--- config.mk ---
export PLATFORM = ihp-sg13g2
export DESIGN_NAME = dadda_mul16_seq
export DESIGN_NICKNAME = d
export VERILOG_FILES = /design/src/rtl/dadda_mul16_seq.sv
export SDC_FILE = /design/constraint.sdc
export NUM_CORES = 1
export LEC_CHECK = 0
export ABC_AREA = 1
export BUFFER_PORTS_ARGS = -buffer_cell sg13g2_buf_2
export CORE_ASPECT_RATIO = 0.8
export CORE_UTILIZATION = 61
export DETAILED_ROUTE_END_ITERATION = 10
export GPL_TIMING_DRIVEN = 0
export HOLD_SLACK_MARGIN = 0.08
export PLACE_DENSITY = 0.81
export SLEW_MARGIN = 20
export SYNTH_ARGS = -nofsm -noshare
export SYNTH_HDL_FRONTEND = slang
export SYNTH_HIERARCHICAL = 1
export SYNTH_SLANG_ARGS = --single-unit
export TNS_END_PERCENT = 20
--- constraint.sdc ---
create_clock -name clk -period 4.8 [get_ports clk]
set_input_delay 0.96 -clock clk [delete_from_list [all_inputs] [get_ports clk]]
set_output_delay 0.96 -clock clk [all_outputs]
set_load 0.02 [all_outputs]
--- src/rtl/dadda_mul16_seq.sv ---
// dadda_mul16_seq: sequential 16x16 unsigned multiplier that time-shares one
// 8x8 Dadda-style multiplier (DADDA_8x8_42) over four byte partial products.
// Results accumulate in a 32-bit register. Operands enter and results leave
// through valid/ready handshakes.
//
// Optional feature macro: DADDA_SEQ_ZSKIP_EN
//   When defined, steps whose selected a-byte or b-byte is zero are skipped.
//   Latency becomes max(1, number of useful steps). Results are unchanged.
//   When undefined, all four steps always run and latency is fixed at 4.

// 8x8 unsigned multiplier. The eight partial-product rows are reduced by a
// two-level tree of 4:2 compressors, followed by one carry-propagate adder.
// The block is purely combinational.
module DADDA_8x8_42 (
    input  logic [7:0]  a_i,
    input  logic [7:0]  b_i,
    output logic [15:0] p_o
);

    typedef struct packed {
        logic [15:0] s;
        logic [15:0] c;
    } sc_t;

    // 4:2 compressor applied bit-wise across four 16-bit rows. The inner
    // carry (co) depends only on x1..x3, so it does not ripple. All sums are
    // kept modulo 2^16; the real product never exceeds 16 bits, so any bits
    // dropped off the top do not affect the result.
    function automatic sc_t comp42(input logic [15:0] x1, input logic [15:0] x2,
                                   input logic [15:0] x3, input logic [15:0] x4);
        logic [15:0] s1;
        logic [15:0] co;
        logic [15:0] cin;
        logic [15:0] cy;
        sc_t         r;
        s1  = x1 ^ x2 ^ x3;
        co  = (x1 & x2) | (x1 & x3) | (x2 & x3);
        cin = {co[14:0], 1'b0};
        r.s = s1 ^ x4 ^ cin;
        cy  = (s1 & x4) | (s1 & cin) | (x4 & cin);
        r.c = {cy[14:0], 1'b0};
        return r;
    endfunction

    logic [15:0] pp [8];
    sc_t         st0;
    sc_t         st1;
    sc_t         st2;

    // Partial-product generation and the two compressor levels
    always_comb begin
        // NOTE: every variable written here is fully assigned on every pass,
        // so no latch is inferred.
        for (int i = 0; i < 8; i++) begin
            pp[i] = {8'b0, a_i & {8{b_i[i]}}} << i;
        end
        st0 = comp42(pp[0], pp[1], pp[2], pp[3]);
        st1 = comp42(pp[4], pp[5], pp[6], pp[7]);
        st2 = comp42(st0.s, st0.c, st1.s, st1.c);
    end

    assign p_o = st2.s + st2.c;

endmodule

module dadda_mul16_seq #(
    parameter int TAG_W = 4
) (
    input  logic             clk,
    input  logic             rst,
    input  logic             in_valid,
    output logic             in_ready,
    input  logic [15:0]      in_a,
    input  logic [15:0]      in_b,
    input  logic [TAG_W-1:0] in_tag,
    output logic             out_valid,
    input  logic             out_ready,
    output logic [31:0]      out_prod,
    output logic [TAG_W-1:0] out_tag,
    output logic             busy
);

    typedef enum logic [1:0] {
        S_IDLE = 2'd0,
        S_MUL  = 2'd1,
        S_DONE = 2'd2
    } state_t;

    state_t            state_q;
    logic [1:0]        k_q;
    logic [15:0]       a_q;
    logic [15:0]       b_q;
    logic [TAG_W-1:0]  tag_q;
    logic [31:0]       acc_q;
    logic [31:0]       out_prod_q;
    logic [TAG_W-1:0]  out_tag_q;
    logic              out_valid_q;

    logic              accept;
    logic [7:0]        mul_a;
    logic [7:0]        mul_b;
    logic [15:0]       pp16;
    logic [31:0]       term;
    logic [31:0]       acc_d;
    logic [1:0]        k_d;
    logic [1:0]        k_start;
    logic              step_en;
    logic              last_step;

`ifdef DADDA_SEQ_ZSKIP_EN
    logic [3:0]        mask_q;
    logic [3:0]        mask_rem;
    logic [3:0]        mask_start;

    // Index of the lowest set bit; zero when the mask is empty.
    function automatic logic [1:0] penc(input logic [3:0] m);
        logic [1:0] idx;
        idx = 2'd0;
        for (int i = 3; i >= 0; i--) begin
            if (m[i]) idx = 2'(i);
        end
        return idx;
    endfunction

    // Bit k is set when both bytes selected by step k are nonzero.
    assign mask_start = {(|in_a[15:8]) & (|in_b[15:8]),
                         (|in_a[15:8]) & (|in_b[7:0]),
                         (|in_a[7:0])  & (|in_b[15:8]),
                         (|in_a[7:0])  & (|in_b[7:0])};
    assign k_start    = penc(mask_start);
`else
    assign k_start    = 2'd0;
`endif

    assign in_ready = ~rst & ((state_q == S_IDLE) | ((state_q == S_DONE) & out_ready));
    assign accept   = in_valid & in_ready;
    assign busy     = (state_q == S_MUL);
    assign out_valid = out_valid_q;
    assign out_prod  = out_prod_q;
    assign out_tag   = out_tag_q;

    // k[1] picks the a-byte, k[0] picks the b-byte.
    assign mul_a = k_q[1] ? a_q[15:8] : a_q[7:0];
    assign mul_b = k_q[0] ? b_q[15:8] : b_q[7:0];

    DADDA_8x8_42 u_mul (
        .a_i (mul_a),
        .b_i (mul_b),
        .p_o (pp16)
    );

    // Align the current partial product to its weight and choose the next step
    always_comb begin
        unique case (k_q)
            2'd0:    term = {16'b0, pp16};
            2'd1,
            2'd2:    term = {8'b0, pp16, 8'b0};
            default: term = {pp16, 16'b0};
        endcase
`ifdef DADDA_SEQ_ZSKIP_EN
        step_en   = |mask_q;
        mask_rem  = mask_q & ~(4'b0001 << k_q);
        last_step = (mask_rem == 4'b0000);
        k_d       = penc(mask_rem);
`else
        step_en   = 1'b1;
        last_step = (k_q == 2'd3);
        k_d       = k_q + 2'd1;
`endif
        acc_d = step_en ? (acc_q + term) : acc_q;
    end

    // Control FSM with its datapath registers and registered outputs
    always_ff @(posedge clk or posedge rst) begin
        // NOTE: sequential state uses non-blocking assignments so every
        // register samples pre-edge values regardless of statement order.
        if (rst) begin
            state_q     <= S_IDLE;
            k_q         <= 2'd0;
            a_q         <= '0;
            b_q         <= '0;
            tag_q       <= '0;
            acc_q       <= '0;
            out_prod_q  <= '0;
            out_tag_q   <= '0;
            out_valid_q <= 1'b0;
`ifdef DADDA_SEQ_ZSKIP_EN
            mask_q      <= '0;
`endif
        end else begin
            unique case (state_q)
                S_IDLE: begin
                end
                S_MUL: begin
                    acc_q <= acc_d;
                    if (last_step) begin
                        out_prod_q  <= acc_d;
                        out_tag_q   <= tag_q;
                        out_valid_q <= 1'b1;
                        state_q     <= S_DONE;
                    end else begin
                        k_q <= k_d;
                    end
`ifdef DADDA_SEQ_ZSKIP_EN
                    mask_q <= mask_rem;
`endif
                end
                S_DONE: begin
                    if (out_ready) begin
                        out_valid_q <= 1'b0;
                        state_q     <= S_IDLE;
                    end
                end
                default: state_q <= S_IDLE;
            endcase
            // Accept is only possible in IDLE or DONE; it overrides the
            // IDLE return above when a new operation arrives on a handshake.
            if (accept) begin
                a_q     <= in_a;
                b_q     <= in_b;
                tag_q   <= in_tag;
                acc_q   <= '0;
                k_q     <= k_start;
                state_q <= S_MUL;
`ifdef DADDA_SEQ_ZSKIP_EN
                mask_q  <= mask_start;
`endif
            end
        end
    end

endmodule

==> results of run 1 <==
==> worst min-delay path by stage <==
stage | slack, ns | endpoint
finish | 0.29 | out_prod[22]
CTS | 0.29 | out_valid
floorplan | 0.27 | acc_q[0]
global route | 0.30 | acc_q[17]
detailed placement | 0.29 | acc_q[17]
global placement | 0.28 | acc_q[23]
==> layout make-up <==
class	count	share of cell area, %
inverter	114	3.88
clock buffer	17	4.47
timing repair buffer	143	7.28
multi-input combinational	818	49.5
clock inverter	3	0.0975
sequential	109	31.9
buffer	37	2.93
==> state kept, by name, summed over array words and instances, names as in the netlist <==
name	flops
acc_q	32
out_prod	32
a_q	16
b_q	16
out_tag	4
tag_q	4
k_q	2
state_q	2
out_valid	1
==> routing by layer <==
layer	vias up	wire length (µm)	global-route usage, %
Metal4	14	861	0.119
Metal1	3861	-	-
Metal5	-	97	0
Metal3	213	13800	18.8
Metal2	3309	14400	24.3
==> cells in the final DEF (no fill, tap or decap), types with 3 or more instances in the layout <==
cell	count
sg13g2_nand2_1	215
sg13g2_inv_1	111
sg13g2_dfrbpq_1	108
sg13g2_buf_2	86
sg13g2_nand2_2	77
sg13g2_buf_1	76
sg13g2_mux2_1	71
sg13g2_nor2_1	70
sg13g2_o21ai_1	60
sg13g2_a21oi_1	56
sg13g2_nand3_1	54
sg13g2_xnor2_1	44
sg13g2_nand2b_1	39
sg13g2_xor2_1	33
sg13g2_a22oi_1	20
sg13g2_buf_16	16
sg13g2_buf_8	14
sg13g2_nor3_1	14
sg13g2_nor2b_1	13
sg13g2_nor2_2	8
sg13g2_nand2b_2	8
sg13g2_and2_1	8
sg13g2_or2_1	6
sg13g2_buf_4	5
sg13g2_a21o_1	5
sg13g2_nand4_1	4
sg13g2_nor2b_2	4
sg13g2_inv_2	3
==> worst max-delay path, delay by kind of cell, from the launching register on <==
kind	cells	cell delay, ns
AND/OR/NAND/NOR	31	2.06
XOR/XNOR	6	0.91
buffers and inverters	4	0.44
AO/OA/AOI/OAI	3	0.38
flip-flops	1	0.26
multiplexers	1	0.19
==> metrics by stage <==
step / setup WS (ns) / utilization (%) / setup TNS [ns]
3_5_place_dp: 0.143 / 66.8 / 0
2_1_floorplan: 0.843 / - / 0
6_report: 0.413 / 71.1 / 0
4_1_cts: 0.0805 / 70.1 / 0
5_1_grt: -0.0159 / 71.1 / -0.0159
3_3_place_gp: 0.171 / 65.4 / 0
==> logic make-up (layout without fill, tap and decap cells) <==
kind of cell              after synthesis  in the layout  share of synthesized area, %
AOI/OAI and AO/OA                     143            143                          9.26
xor gates and xnor gates               77             77                          7.60
buffers and inverters                 152            314                          7.81
DFF                                   109            109                          36.3
muxes                                  72             72                          8.88
and+or+nand+nor                       526            526                          30.1
==> what timing repair did <==
action / in CTS / in global routing
gates resized for setup: 0 / 30
setup buffers: 0 / 18
endpoints found under the setup margin: 0 / 23
hold buffers: 0 / 0
==> run summary, run 1 <==
The count of inserted tapcells was 0. Number of global-route vias before repair: 7483. The share of the yosys chip area belonging to registers is 36.3%, and the final weighted congestion of routability-driven global placement is 0.499.

In this run the vertical extent of the chip is 174 µm. The destination of the worst register-to-register timing path was acc_q[30]. Sum of routed wire length over all layers: 29200 µm.

The leading area contributor after synthesis is sg13g2_dfrbpq_1. Derived from the worst setup path, the maximum achievable clock frequency is 0.228 GHz. The net count of the finished layout is 1280.

Along the worst hold path, the cell count comes to 2. In this run, CTS created clock tree buffers numbering 17. The tools report the die area as 36300 µm². The area growth from synthesis to final layout came out at 13.9%. The number of different library cells in the post-synthesis netlist was 34; the highest cell delay on the worst timing path was 0.26 ns.

In the synthesized netlist, the number of instances is 1079. Measured in cells, the most critical reg-to-reg path has a length of 45. In the final layout, the share of cells above drive strength 1 is 18.5%. The number of cells after detailed placement is 1204.

The critical path is of the flip-flop to flip-flop type. The max-fanout violation count was 1; the largest net degree at the start of global routing was 17. Registers take 5340 µm².

After synthesis, the cell types taking the most area are sg13g2_dfrbpq_1, sg13g2_nand2_1, sg13g2_mux2_1, sg13g2_nand2_2, sg13g2_xnor2_1. The remaining antenna violation count after routing came out at 0. Starting density of the core: 62.4%. In this run the biggest area consumer among cell types represents 36.3% of the synthesized area.

Counting stages on the worst path, the most repeated cell is sg13g2_nand2_2. The max-slew violation count is 0, and the number of maximum-capacitance constraint violations is 0. The number of nets handed over by synthesis was 1119. Final global-route overflow total: 0. The number of antenna cells inserted is 0, and the filler cell count is 1132. Summing all multi-input logic gate instances after layout gives 8290 µm². For this design, the sink count on the clock tree is 109.

The average cell area after synthesis is 13.6 µm². The floorplan has 36 rows. Area inside the core boundary: 23600 µm². After detailed routing, the number of vias per cell comes to 5.96. Among all flip-flop cells after synthesis, the most frequent one is sg13g2_dfrbpq_1.

The placed instance area was 15800 µm². Worst hold path startpoint: out_prod[22]. Buffers placed on the I/O ports in this run total 78.

The total vias in the final route is 7397, and the final design area excluding fillers is 16800 µm². The clock tree synthesis step divided the H-tree into 4 levels. By count the netlist is led by sg13g2_nand2_1, sg13g2_dfrbpq_1, sg13g2_inv_1, sg13g2_nor2_1.

After the first detailed-routing iteration, the DRC count stood at 437. On the final layout, the worst hold slack is 0.292 ns. On the final layout, the worst clock skew is 0.0136 ns. The tightest min-delay check is of the flip-flop to flip-flop type. The worst setup path is launched from a flip-flop. Of all nets on the critical path, the largest fanout is 8.

The relative max-transition margin was 85.6%; the register clock-pin slew on the reported worst setup and hold paths was 0.03 ns. The checks that failed: max-fanout violations. After synthesis the cells add up to 14700 µm². TritonCTS built the clock tree. For the worst-skew pair, the clock arrives at the later sink with an insertion delay of 0.31 ns. The count of endpoints failing hold in the final timing report is 0.

The first global-routing pass estimated 45800 µm of wire. Once layout is complete, the cells apart from fillers number 1241. STA classifies the critical path endpoint as a flip-flop. From left edge to right edge, the die measures 209 µm.

STA puts the critical path data required time at 4.97 ns. The tools report the worst flop-to-flop path startpoint as k_q[0]. In the routed design, unresolved DRC markers number 0. Flip-flop and latch count after synthesis: 109.

Clock tree buffer depth: 2. At the pin with the least slew margin, the transition time is 0.360 ns. The tools report the worst setup path startpoint as k_q[0].

The most critical setup path has its endpoint at acc_q[30]. Dividing the detail-routed wire length by the instance count gives 23.5 µm. The first detailed-routing pass took 5 iterations.

For this design, the slowest cell found on the critical path is sg13g2_dfrbpq_1. Once detailed placement completed, the half-perimeter wirelength came to 23300 µm. The final clock period utilization by the worst path works out to 91.4%.

The flow ran to the end, but the final reports show violations. The total of warnings raised by yosys came out at 4. The cell at the root of the clock tree was sg13g2_buf_8.

The tools report the I/O pin count as 79. In the post-synthesis netlist, the cell with the most instances is sg13g2_nand2_1. STA puts the critical path data arrival time at 4.55 ns.

For the finished layout, the period the worst path requires is 4.39 ns. The number of setup violations in the final report is 0, and the minimum setup slack among reg-to-reg paths is 0.41 ns. The logs give 10.7% for the overall fraction of global-route tracks in use and 0 for the initial antenna violation count.
Power of run 1 is not shown: default switching activity piles up to over one toggle a cycle in this logic, so the estimate is an artifact.
==> run 2, diff against run 1 <==
--- a/config.mk
+++ b/config.mk
@@ -8,11 +8,14 @@
 export ABC_AREA = 1
 export BUFFER_PORTS_ARGS = -buffer_cell sg13g2_buf_2
 export CORE_ASPECT_RATIO = 0.8
-export CORE_UTILIZATION = 61
+export CORE_MARGIN = 20
+export CORE_UTILIZATION = 62
+export CTS_BUF_LIST = sg13g2_buf_2
+export CTS_CLUSTER_SIZE = 7
 export DETAILED_ROUTE_END_ITERATION = 10
 export GPL_TIMING_DRIVEN = 0
 export HOLD_SLACK_MARGIN = 0.08
-export PLACE_DENSITY = 0.81
+export PLACE_DENSITY = 0.82
 export SLEW_MARGIN = 20
 export SYNTH_ARGS = -nofsm -noshare
 export SYNTH_HDL_FRONTEND = slang
==> run 2 against run 1 <==
  * The flow still finishes with violations (max-fanout violations)
  * Hold slack better by 0.015 ns
  * Die area up 4.0%
  * Critical path type unchanged
  * Register-to-register slack better by 0.03 ns
  * Sequential cell count unchanged
  * First-iteration DRC count down 15%
  * Cell count down 0.56%
  * Count of clock-buffer cells in the layout unchanged
  * Global-route usage down 0.40 points
  * Critical path depth up 5
  * Non-clock buffer count down 7
==> run summary, run 2 (synthesis gave the netlist of run 1 again) <==
The TritonCTS buffer count came out at 17 (unchanged). The tools report the destination of the worst register-to-register timing path as acc_q[30] (unchanged). Violated checks: max-fanout violations (unchanged). The post-route minimum period is 4.36 ns (was 4.39 ns), and the sum of routed wire length over all layers is 28600 µm (was 29200 µm). The run finished, with violations left. The path category of the worst min-delay check was flip-flop to flip-flop (unchanged).

The run gives 0 (unchanged) as the number of setup violations in the final report. The tools report the number of maximum-capacitance constraint violations as 0 (unchanged). The number of violations reported at the end of detailed-routing iteration 0 was 371 (was 437). The clock insertion delay at the later pin of the skew report was 0.36 ns (was 0.31 ns); the I/O pin count was 79 (unchanged). The die area was 37700 µm² (was 36300 µm²); the count of buffering cells on the critical path with inverters included was 4 (unchanged). The number of antenna cells inserted is 0 (unchanged). The count of buffers inserted at the top-level ports is 78 (unchanged). The worst slack on hold paths is 0.307 ns (was 0.292 ns). Cell count along the critical path: 50 (was 45).

The count of endpoints failing hold in the final timing report was 0 (unchanged). Post-route worst setup slack: 0.443 ns (was 0.413 ns). The total half-perimeter wirelength after legalization and detailed placement came out at 23700 µm (was 23300 µm). TritonCTS built the clock tree. The logs give 7258 (was 7397) for the total vias in the final route and 0.229 GHz (was 0.228 GHz) for the highest achievable clock rate.

The worst hold path startpoint was acc_q[19] (was out_prod[22]). The final setup skew came out at 0.0235 ns (was 0.0136 ns). The worst flop-to-flop path startpoint was k_q[1] (was k_q[0]). The horizontal die dimension came out at 212 µm (was 209 µm). The total number of nets in the final design was 1273 (was 1280); the H-tree depth was 4 (unchanged). The pin slew with the least headroom to its limit was 0.339 ns (was 0.360 ns); the max-fanout violation count was 1 (unchanged). The final global-route overflow total is 0 (unchanged).

The tools report the pre-CTS worst setup slack as 0.135 ns (was 0.143 ns). The routed wirelength normalized by instance count was 23.2 µm (was 23.5 µm). The count of inserted tapcells was 0 (unchanged); the hold buffer count at CTS was 0 (unchanged). The cell with the biggest individual delay on the critical path was sg13g2_dfrbpq_2 (was sg13g2_dfrbpq_1). The area inside the core boundary is 22700 µm² (was 23600 µm²). The cell depth of the worst hold path is 2 (unchanged). Largest net degree at the start of global routing: 17 (unchanged).

The run gives 86.5% (was 85.6%) as the relative max-transition margin. Cell seen most often among critical-path stages: sg13g2_nand2_2 (unchanged). Count of TritonRoute iterations in the first routing pass: 5 (unchanged).

Endpoint class of the critical path: a flip-flop (unchanged). The final clock period utilization by the worst path works out to 90.8% (was 91.4%). The critical path launch point type was a flip-flop (unchanged).

The number of standard cells in the final layout excluding fillers was 1234 (was 1241); the remaining antenna violation count after routing was 0 (unchanged). The run gives 45600 µm (was 45800 µm) as the first-pass GRT wire length. The tools report the filler cell count as 1110 (was 1132).

The area growth from synthesis to final layout was 9.20% (was 13.9%). Leading cell types in the layout, fill and taps excluded: sg13g2_nand2_1, sg13g2_inv_1, sg13g2_dfrbpq_1, sg13g2_buf_2, sg13g2_nor2_1 (was sg13g2_nand2_1, sg13g2_inv_1, sg13g2_dfrbpq_1, sg13g2_buf_2, sg13g2_nand2_2). The count of cells along the worst register-to-register path is 50 (was 45), and the die span in y is 178 µm (was 174 µm). The number of global-route vias before repair is 7503 (was 7483). Kind of cell adding the most delay to the critical path: simple AND/OR/NAND/NOR gates (unchanged).

The tools report the sink of the worst hold path as acc_q[19] (was out_prod[22]). The run gives 0 (unchanged) as the remaining routing DRC violations. The run gives 0 (unchanged) as the initial antenna violation count. The tools report the starting density of the core as 64.7% (was 62.4%). The layout cell share with drive strength beyond 1 came out at 17.9% (was 18.5%). The highest cell delay on the worst timing path is 0.22 ns (was 0.26 ns). The tools report the total negative slack for setup checks as 0 ns (unchanged). Register clock-pin slew on the reported worst setup and hold paths: 0.10 ns (was 0.03 ns). The largest fanout of any net on the critical path is 8 (unchanged), and the overall fraction of global-route tracks in use is 10.3% (was 10.7%). The minimum setup slack among reg-to-reg paths is 0.44 ns (was 0.41 ns). For the TritonCTS sink count, the log shows 109 (unchanged). The leading cell type in the layout, fill and taps excluded is sg13g2_nand2_1 (unchanged). Path type of the worst setup path: flip-flop to flip-flop (unchanged). Number of placement rows: 35 (was 36). Cell at the root of the clock tree: sg13g2_buf_2 (was sg13g2_buf_8). The clock tree buffer depth was 2 (unchanged); the required time at the endpoint of the critical path was 5.05 ns (was 4.97 ns).

Final weighted congestion of routability-driven global placement: 0.516 (was 0.499). Signal arrival time at the worst endpoint: 4.60 ns (was 4.55 ns). Number of cells after detailed placement: 1205 (was 1204). The max-slew violation count is 0 (unchanged), and the average via count per standard cell is 5.88 (was 5.96).
run 2: cell count changes in the layout (fill, tap and decap cells not counted), sizes merged:
cell / change
buf: -7
run 2: worst max-delay path by stage:
stage / slack [ns] / from / to
finish: 0.44 / k_q[1] / acc_q[30]
global route: -0.0009 / k_q[1] / out_prod[28]
detailed placement: 0.14 / k_q[1] / out_prod[28]
floorplan: 0.84 / rst / in_ready
global placement: 0.19 / rst / in_ready
CTS: 0.11 / k_q[0] / out_prod[28]
run 2: per-layer routing:
layer	vias to the layer above	routed length (µm)	track usage (%)
Metal1	3844	-	-
Metal2	3261	14100	23.8
Metal3	147	13800	18.1
Metal4	6	740	0
Metal5	-	29	0
run 2: area by class of cell:
| type | instances | area (µm²) | share of cell area [%] |
|---|---|---|---|
| timing repair buffer | 135 | 1140 | 7.13 |
| clock buffer | 17 | 154 | 0.960 |
| clock inverter | 3 | 16.3 | 0.102 |
| buffer | 38 | 499 | 3.11 |
| inverter | 114 | 650 | 4.04 |
| sequential | 109 | 5340 | 33.3 |
| multi-input combinational | 818 | 8250 | 51.4 |
run 2: per-stage QoR:
| step | utilization (%) | cell area, µm² |
|---|---|---|
| floorplan | - | 14700 |
| global placement | 67.8 | 15400 |
| detailed placement | 69.3 | 15800 |
| CTS | 70.1 | 15900 |
| global route | 70.6 | 16100 |
| finish | 70.6 | 16100 |
run 2: worst register-to-register path, delay by kind of cell, from the launching register on:
kind            cells  stage delay [ns]
simple gates       40             2.86
buf+inv             4             0.42
xor+xnor            3             0.36
flops               1             0.22
compound gates      2             0.22
mux                 1             0.20
run 2: timing repair:
action / in CTS / in global routing
endpoints found under the setup margin: 0 / 19
setup buffers: 0 / 9
gates resized for setup: 0 / 19
Power of run 2 is left out for the same reason.
==> run 3, diff against run 2 <==
--- a/config.mk
+++ b/config.mk
@@ -15,7 +15,7 @@
 export DETAILED_ROUTE_END_ITERATION = 10
 export GPL_TIMING_DRIVEN = 0
 export HOLD_SLACK_MARGIN = 0.08
-export PLACE_DENSITY = 0.82
+export PLACE_DENSITY = 0.84
 export SLEW_MARGIN = 20
 export SYNTH_ARGS = -nofsm -noshare
 export SYNTH_HDL_FRONTEND = slang
==> run 3 against run 2 <==
  * The flow still finishes with violations (max-fanout violations)
  * First-iteration DRC count up 5.4%
  * Critical path depth down 5
  * Fmax down 4.3%
  * Critical path type unchanged
  * Hold slack worse by 0.0035 ns
  * Via count up 0.34%
==> run summary, run 3 (synthesis gave the netlist of run 1 again) <==
For the remaining antenna violation count after routing, the log shows 0 (unchanged). The final weighted congestion of routability-driven global placement is 0.514 (was 0.516). The run gives 17 (unchanged) as the largest net degree at the start of global routing.

The TritonCTS buffer count is 17 (unchanged). The kind of cell adding the most delay to the critical path was simple AND/OR/NAND/NOR gates (unchanged). The clock tree buffer depth is 2 (unchanged). The logs give 1074 (was 1110) for the filler cell count and 7269 (was 7503) for the number of global-route vias before repair. The I/O pin count came out at 79 (unchanged). For the max-slew violation count, the log shows 0 (unchanged). The endpoint class of the critical path was a flip-flop (unchanged). The count of buffering cells on the critical path with inverters included is 5 (was 4), and the number of standard cells in the final layout excluding fillers is 1234 (unchanged). The cell depth of the worst hold path is 2 (unchanged), and the count of buffers inserted at the top-level ports is 78 (unchanged).

The routed wirelength normalized by instance count was 23.8 µm (was 23.2 µm); the die span in y was 178 µm (unchanged). The max-fanout violation count is 1 (unchanged). Violated checks: max-fanout violations (unchanged). The run gives 0 (unchanged) as the number of maximum-capacitance constraint violations. Count of cells along the worst register-to-register path: 45 (was 50). The run gives 35 (unchanged) as the number of placement rows.

The tools report the cell at the root of the clock tree as sg13g2_buf_2 (unchanged). The run gives 0 ns (unchanged) as the total negative slack for setup checks. For the initial antenna violation count, the log shows 0 (unchanged).

The multi-input gate area in the final layout was 8250 µm² (about the same); the signal arrival time at the worst endpoint was 4.78 ns (was 4.60 ns). The number of setup violations in the final report is 0 (unchanged), and the TritonCTS sink count is 109 (unchanged). For the sum of routed wire length over all layers, the log shows 29300 µm (was 28600 µm). Destination of the worst register-to-register timing path: acc_q[29] (was acc_q[30]).

The pin slew with the least headroom to its limit came out at 0.327 ns (was 0.339 ns). The total vias in the final route is 7283 (was 7258). The count of endpoints failing hold in the final timing report is 0 (unchanged). Leading cell types in the layout, fill and taps excluded: sg13g2_nand2_1, sg13g2_inv_1, sg13g2_dfrbpq_1, sg13g2_buf_2, sg13g2_nand2_2 (was sg13g2_nand2_1, sg13g2_inv_1, sg13g2_dfrbpq_1, sg13g2_buf_2, sg13g2_nor2_1). The clock insertion delay at the later pin of the skew report came out at 0.35 ns (was 0.36 ns).

The total half-perimeter wirelength after legalization and detailed placement is 23900 µm (was 23700 µm). The tools report the worst flop-to-flop path startpoint as k_q[0] (was k_q[1]). The overall fraction of global-route tracks in use is 10.3% (about the same). The final global-route overflow total is 0 (unchanged). The horizontal die dimension is 212 µm (unchanged). The logs give 45600 µm (about the same) for the first-pass GRT wire length and 0.25 ns (was 0.44 ns) for the minimum setup slack among reg-to-reg paths. Register clock-pin slew on the reported worst setup and hold paths: 0.10 ns (about the same). The starting density of the core is 64.7% (unchanged), and the H-tree depth is 4 (unchanged). The worst hold path startpoint was acc_q[7] (was acc_q[19]).

For the number of antenna cells inserted, the log shows 0 (unchanged). The tools report the critical path launch point type as a flip-flop (unchanged). For the storage element area, the log shows 5340 µm² (unchanged).

The run gives 0 (unchanged) as the remaining routing DRC violations. For the total number of nets in the final design, the log shows 1273 (unchanged). The count of TritonRoute iterations in the first routing pass was 4 (was 5); the count of inserted tapcells was 0 (unchanged). TritonCTS built the clock tree. The path category of the worst min-delay check was flip-flop to flip-flop (unchanged). The die area is 37700 µm² (unchanged), and the average via count per standard cell is 5.90 (was 5.88). The cell seen most often among critical-path stages is sg13g2_nand2_2 (unchanged).

The largest fanout of any net on the critical path works out to 8 (unchanged). The number of violations reported at the end of detailed-routing iteration 0 was 391 (was 371). The number of cells after detailed placement came out at 1206 (was 1205). Sink of the worst hold path: acc_q[7] (was acc_q[19]). The highest achievable clock rate is 0.220 GHz (was 0.229 GHz). Leading cell type in the layout, fill and taps excluded: sg13g2_nand2_1 (unchanged). Relative max-transition margin: 87.0% (was 86.5%). The final clock period utilization by the worst path was 94.8% (was 90.8%); the area inside the core boundary was 22700 µm² (unchanged). Required time at the endpoint of the critical path: 5.03 ns (was 5.05 ns). The path type of the worst setup path is flip-flop to flip-flop (unchanged). Cell with the biggest individual delay on the critical path: sg13g2_dfrbpq_2 (unchanged). The area growth from synthesis to final layout was 9.17% (was 9.20%). The highest cell delay on the worst timing path was 0.24 ns (was 0.22 ns). The worst slack on hold paths was 0.303 ns (was 0.307 ns); the layout cell share with drive strength beyond 1 was 17.8% (was 17.9%). The tools report the final setup skew as 0.0205 ns (was 0.0235 ns). The run finished, with violations left. The post-route minimum period was 4.55 ns (was 4.36 ns).
## run 3: worst max-delay path by stage
stage	startpoint	to	slack, ns	cells past startpoint
floorplan	rst	in_ready	0.84	3
global placement	rst	in_ready	0.21	5
detailed placement	k_q[0]	acc_q[29]	0.08	45
CTS	k_q[0]	acc_q[30]	0.03	45
global route	k_q[0]	acc_q[30]	-0.07	46
finish	k_q[0]	acc_q[29]	0.25	45
## run 3: area by class of cell
cell class	count	area share, %
Multi-Input combinational cell	818	51.4
Clock buffer	17	0.961
Buffer	38	3.11
Inverter	114	4.05
Sequential cell	109	33.3
Timing Repair Buffer	135	7.13
Clock inverter	3	0.102
## run 3: metal layers
metal	track usage, %	up-vias	wire, µm
Metal2	24.4	3263	14500
Metal1	-	3839	-
Metal4	0.0479	7	893
Metal5	0	-	33
Metal3	17.7	174	13800
## run 3: timing repair
| action | in CTS | in global routing |
|---|---|---|
| setup buffers | 0 | 8 |
| hold buffers | 0 | 0 |
| gates resized for setup | 0 | 18 |
| endpoints found under the setup margin | 0 | 22 |
| hold endpoints to repair | 0 | 0 |
## run 3: through the flow
step	utilization [%]	setup WS [ns]	instance area [µm²]
2_1_floorplan	-	0.843	14700
3_3_place_gp	67.8	0.211	15400
3_5_place_dp	69.4	0.0789	15800
4_1_cts	70.1	0.0312	15900
5_1_grt	70.6	-0.0725	16100
6_report	70.6	0.249	16100
## run 3: worst reg2reg max path: cells and delay by family (launching register included)
kind                      cells  stage delay (ns)
AOI/OAI and AO/OA             3             0.31
and+or+nand+nor              29             2.04
DFF                           1             0.24
buffers and inverters         5             0.53
muxes                         1             0.19
xor gates and xnor gates      7             1.13
Power of run 3 is left out for the same reason.
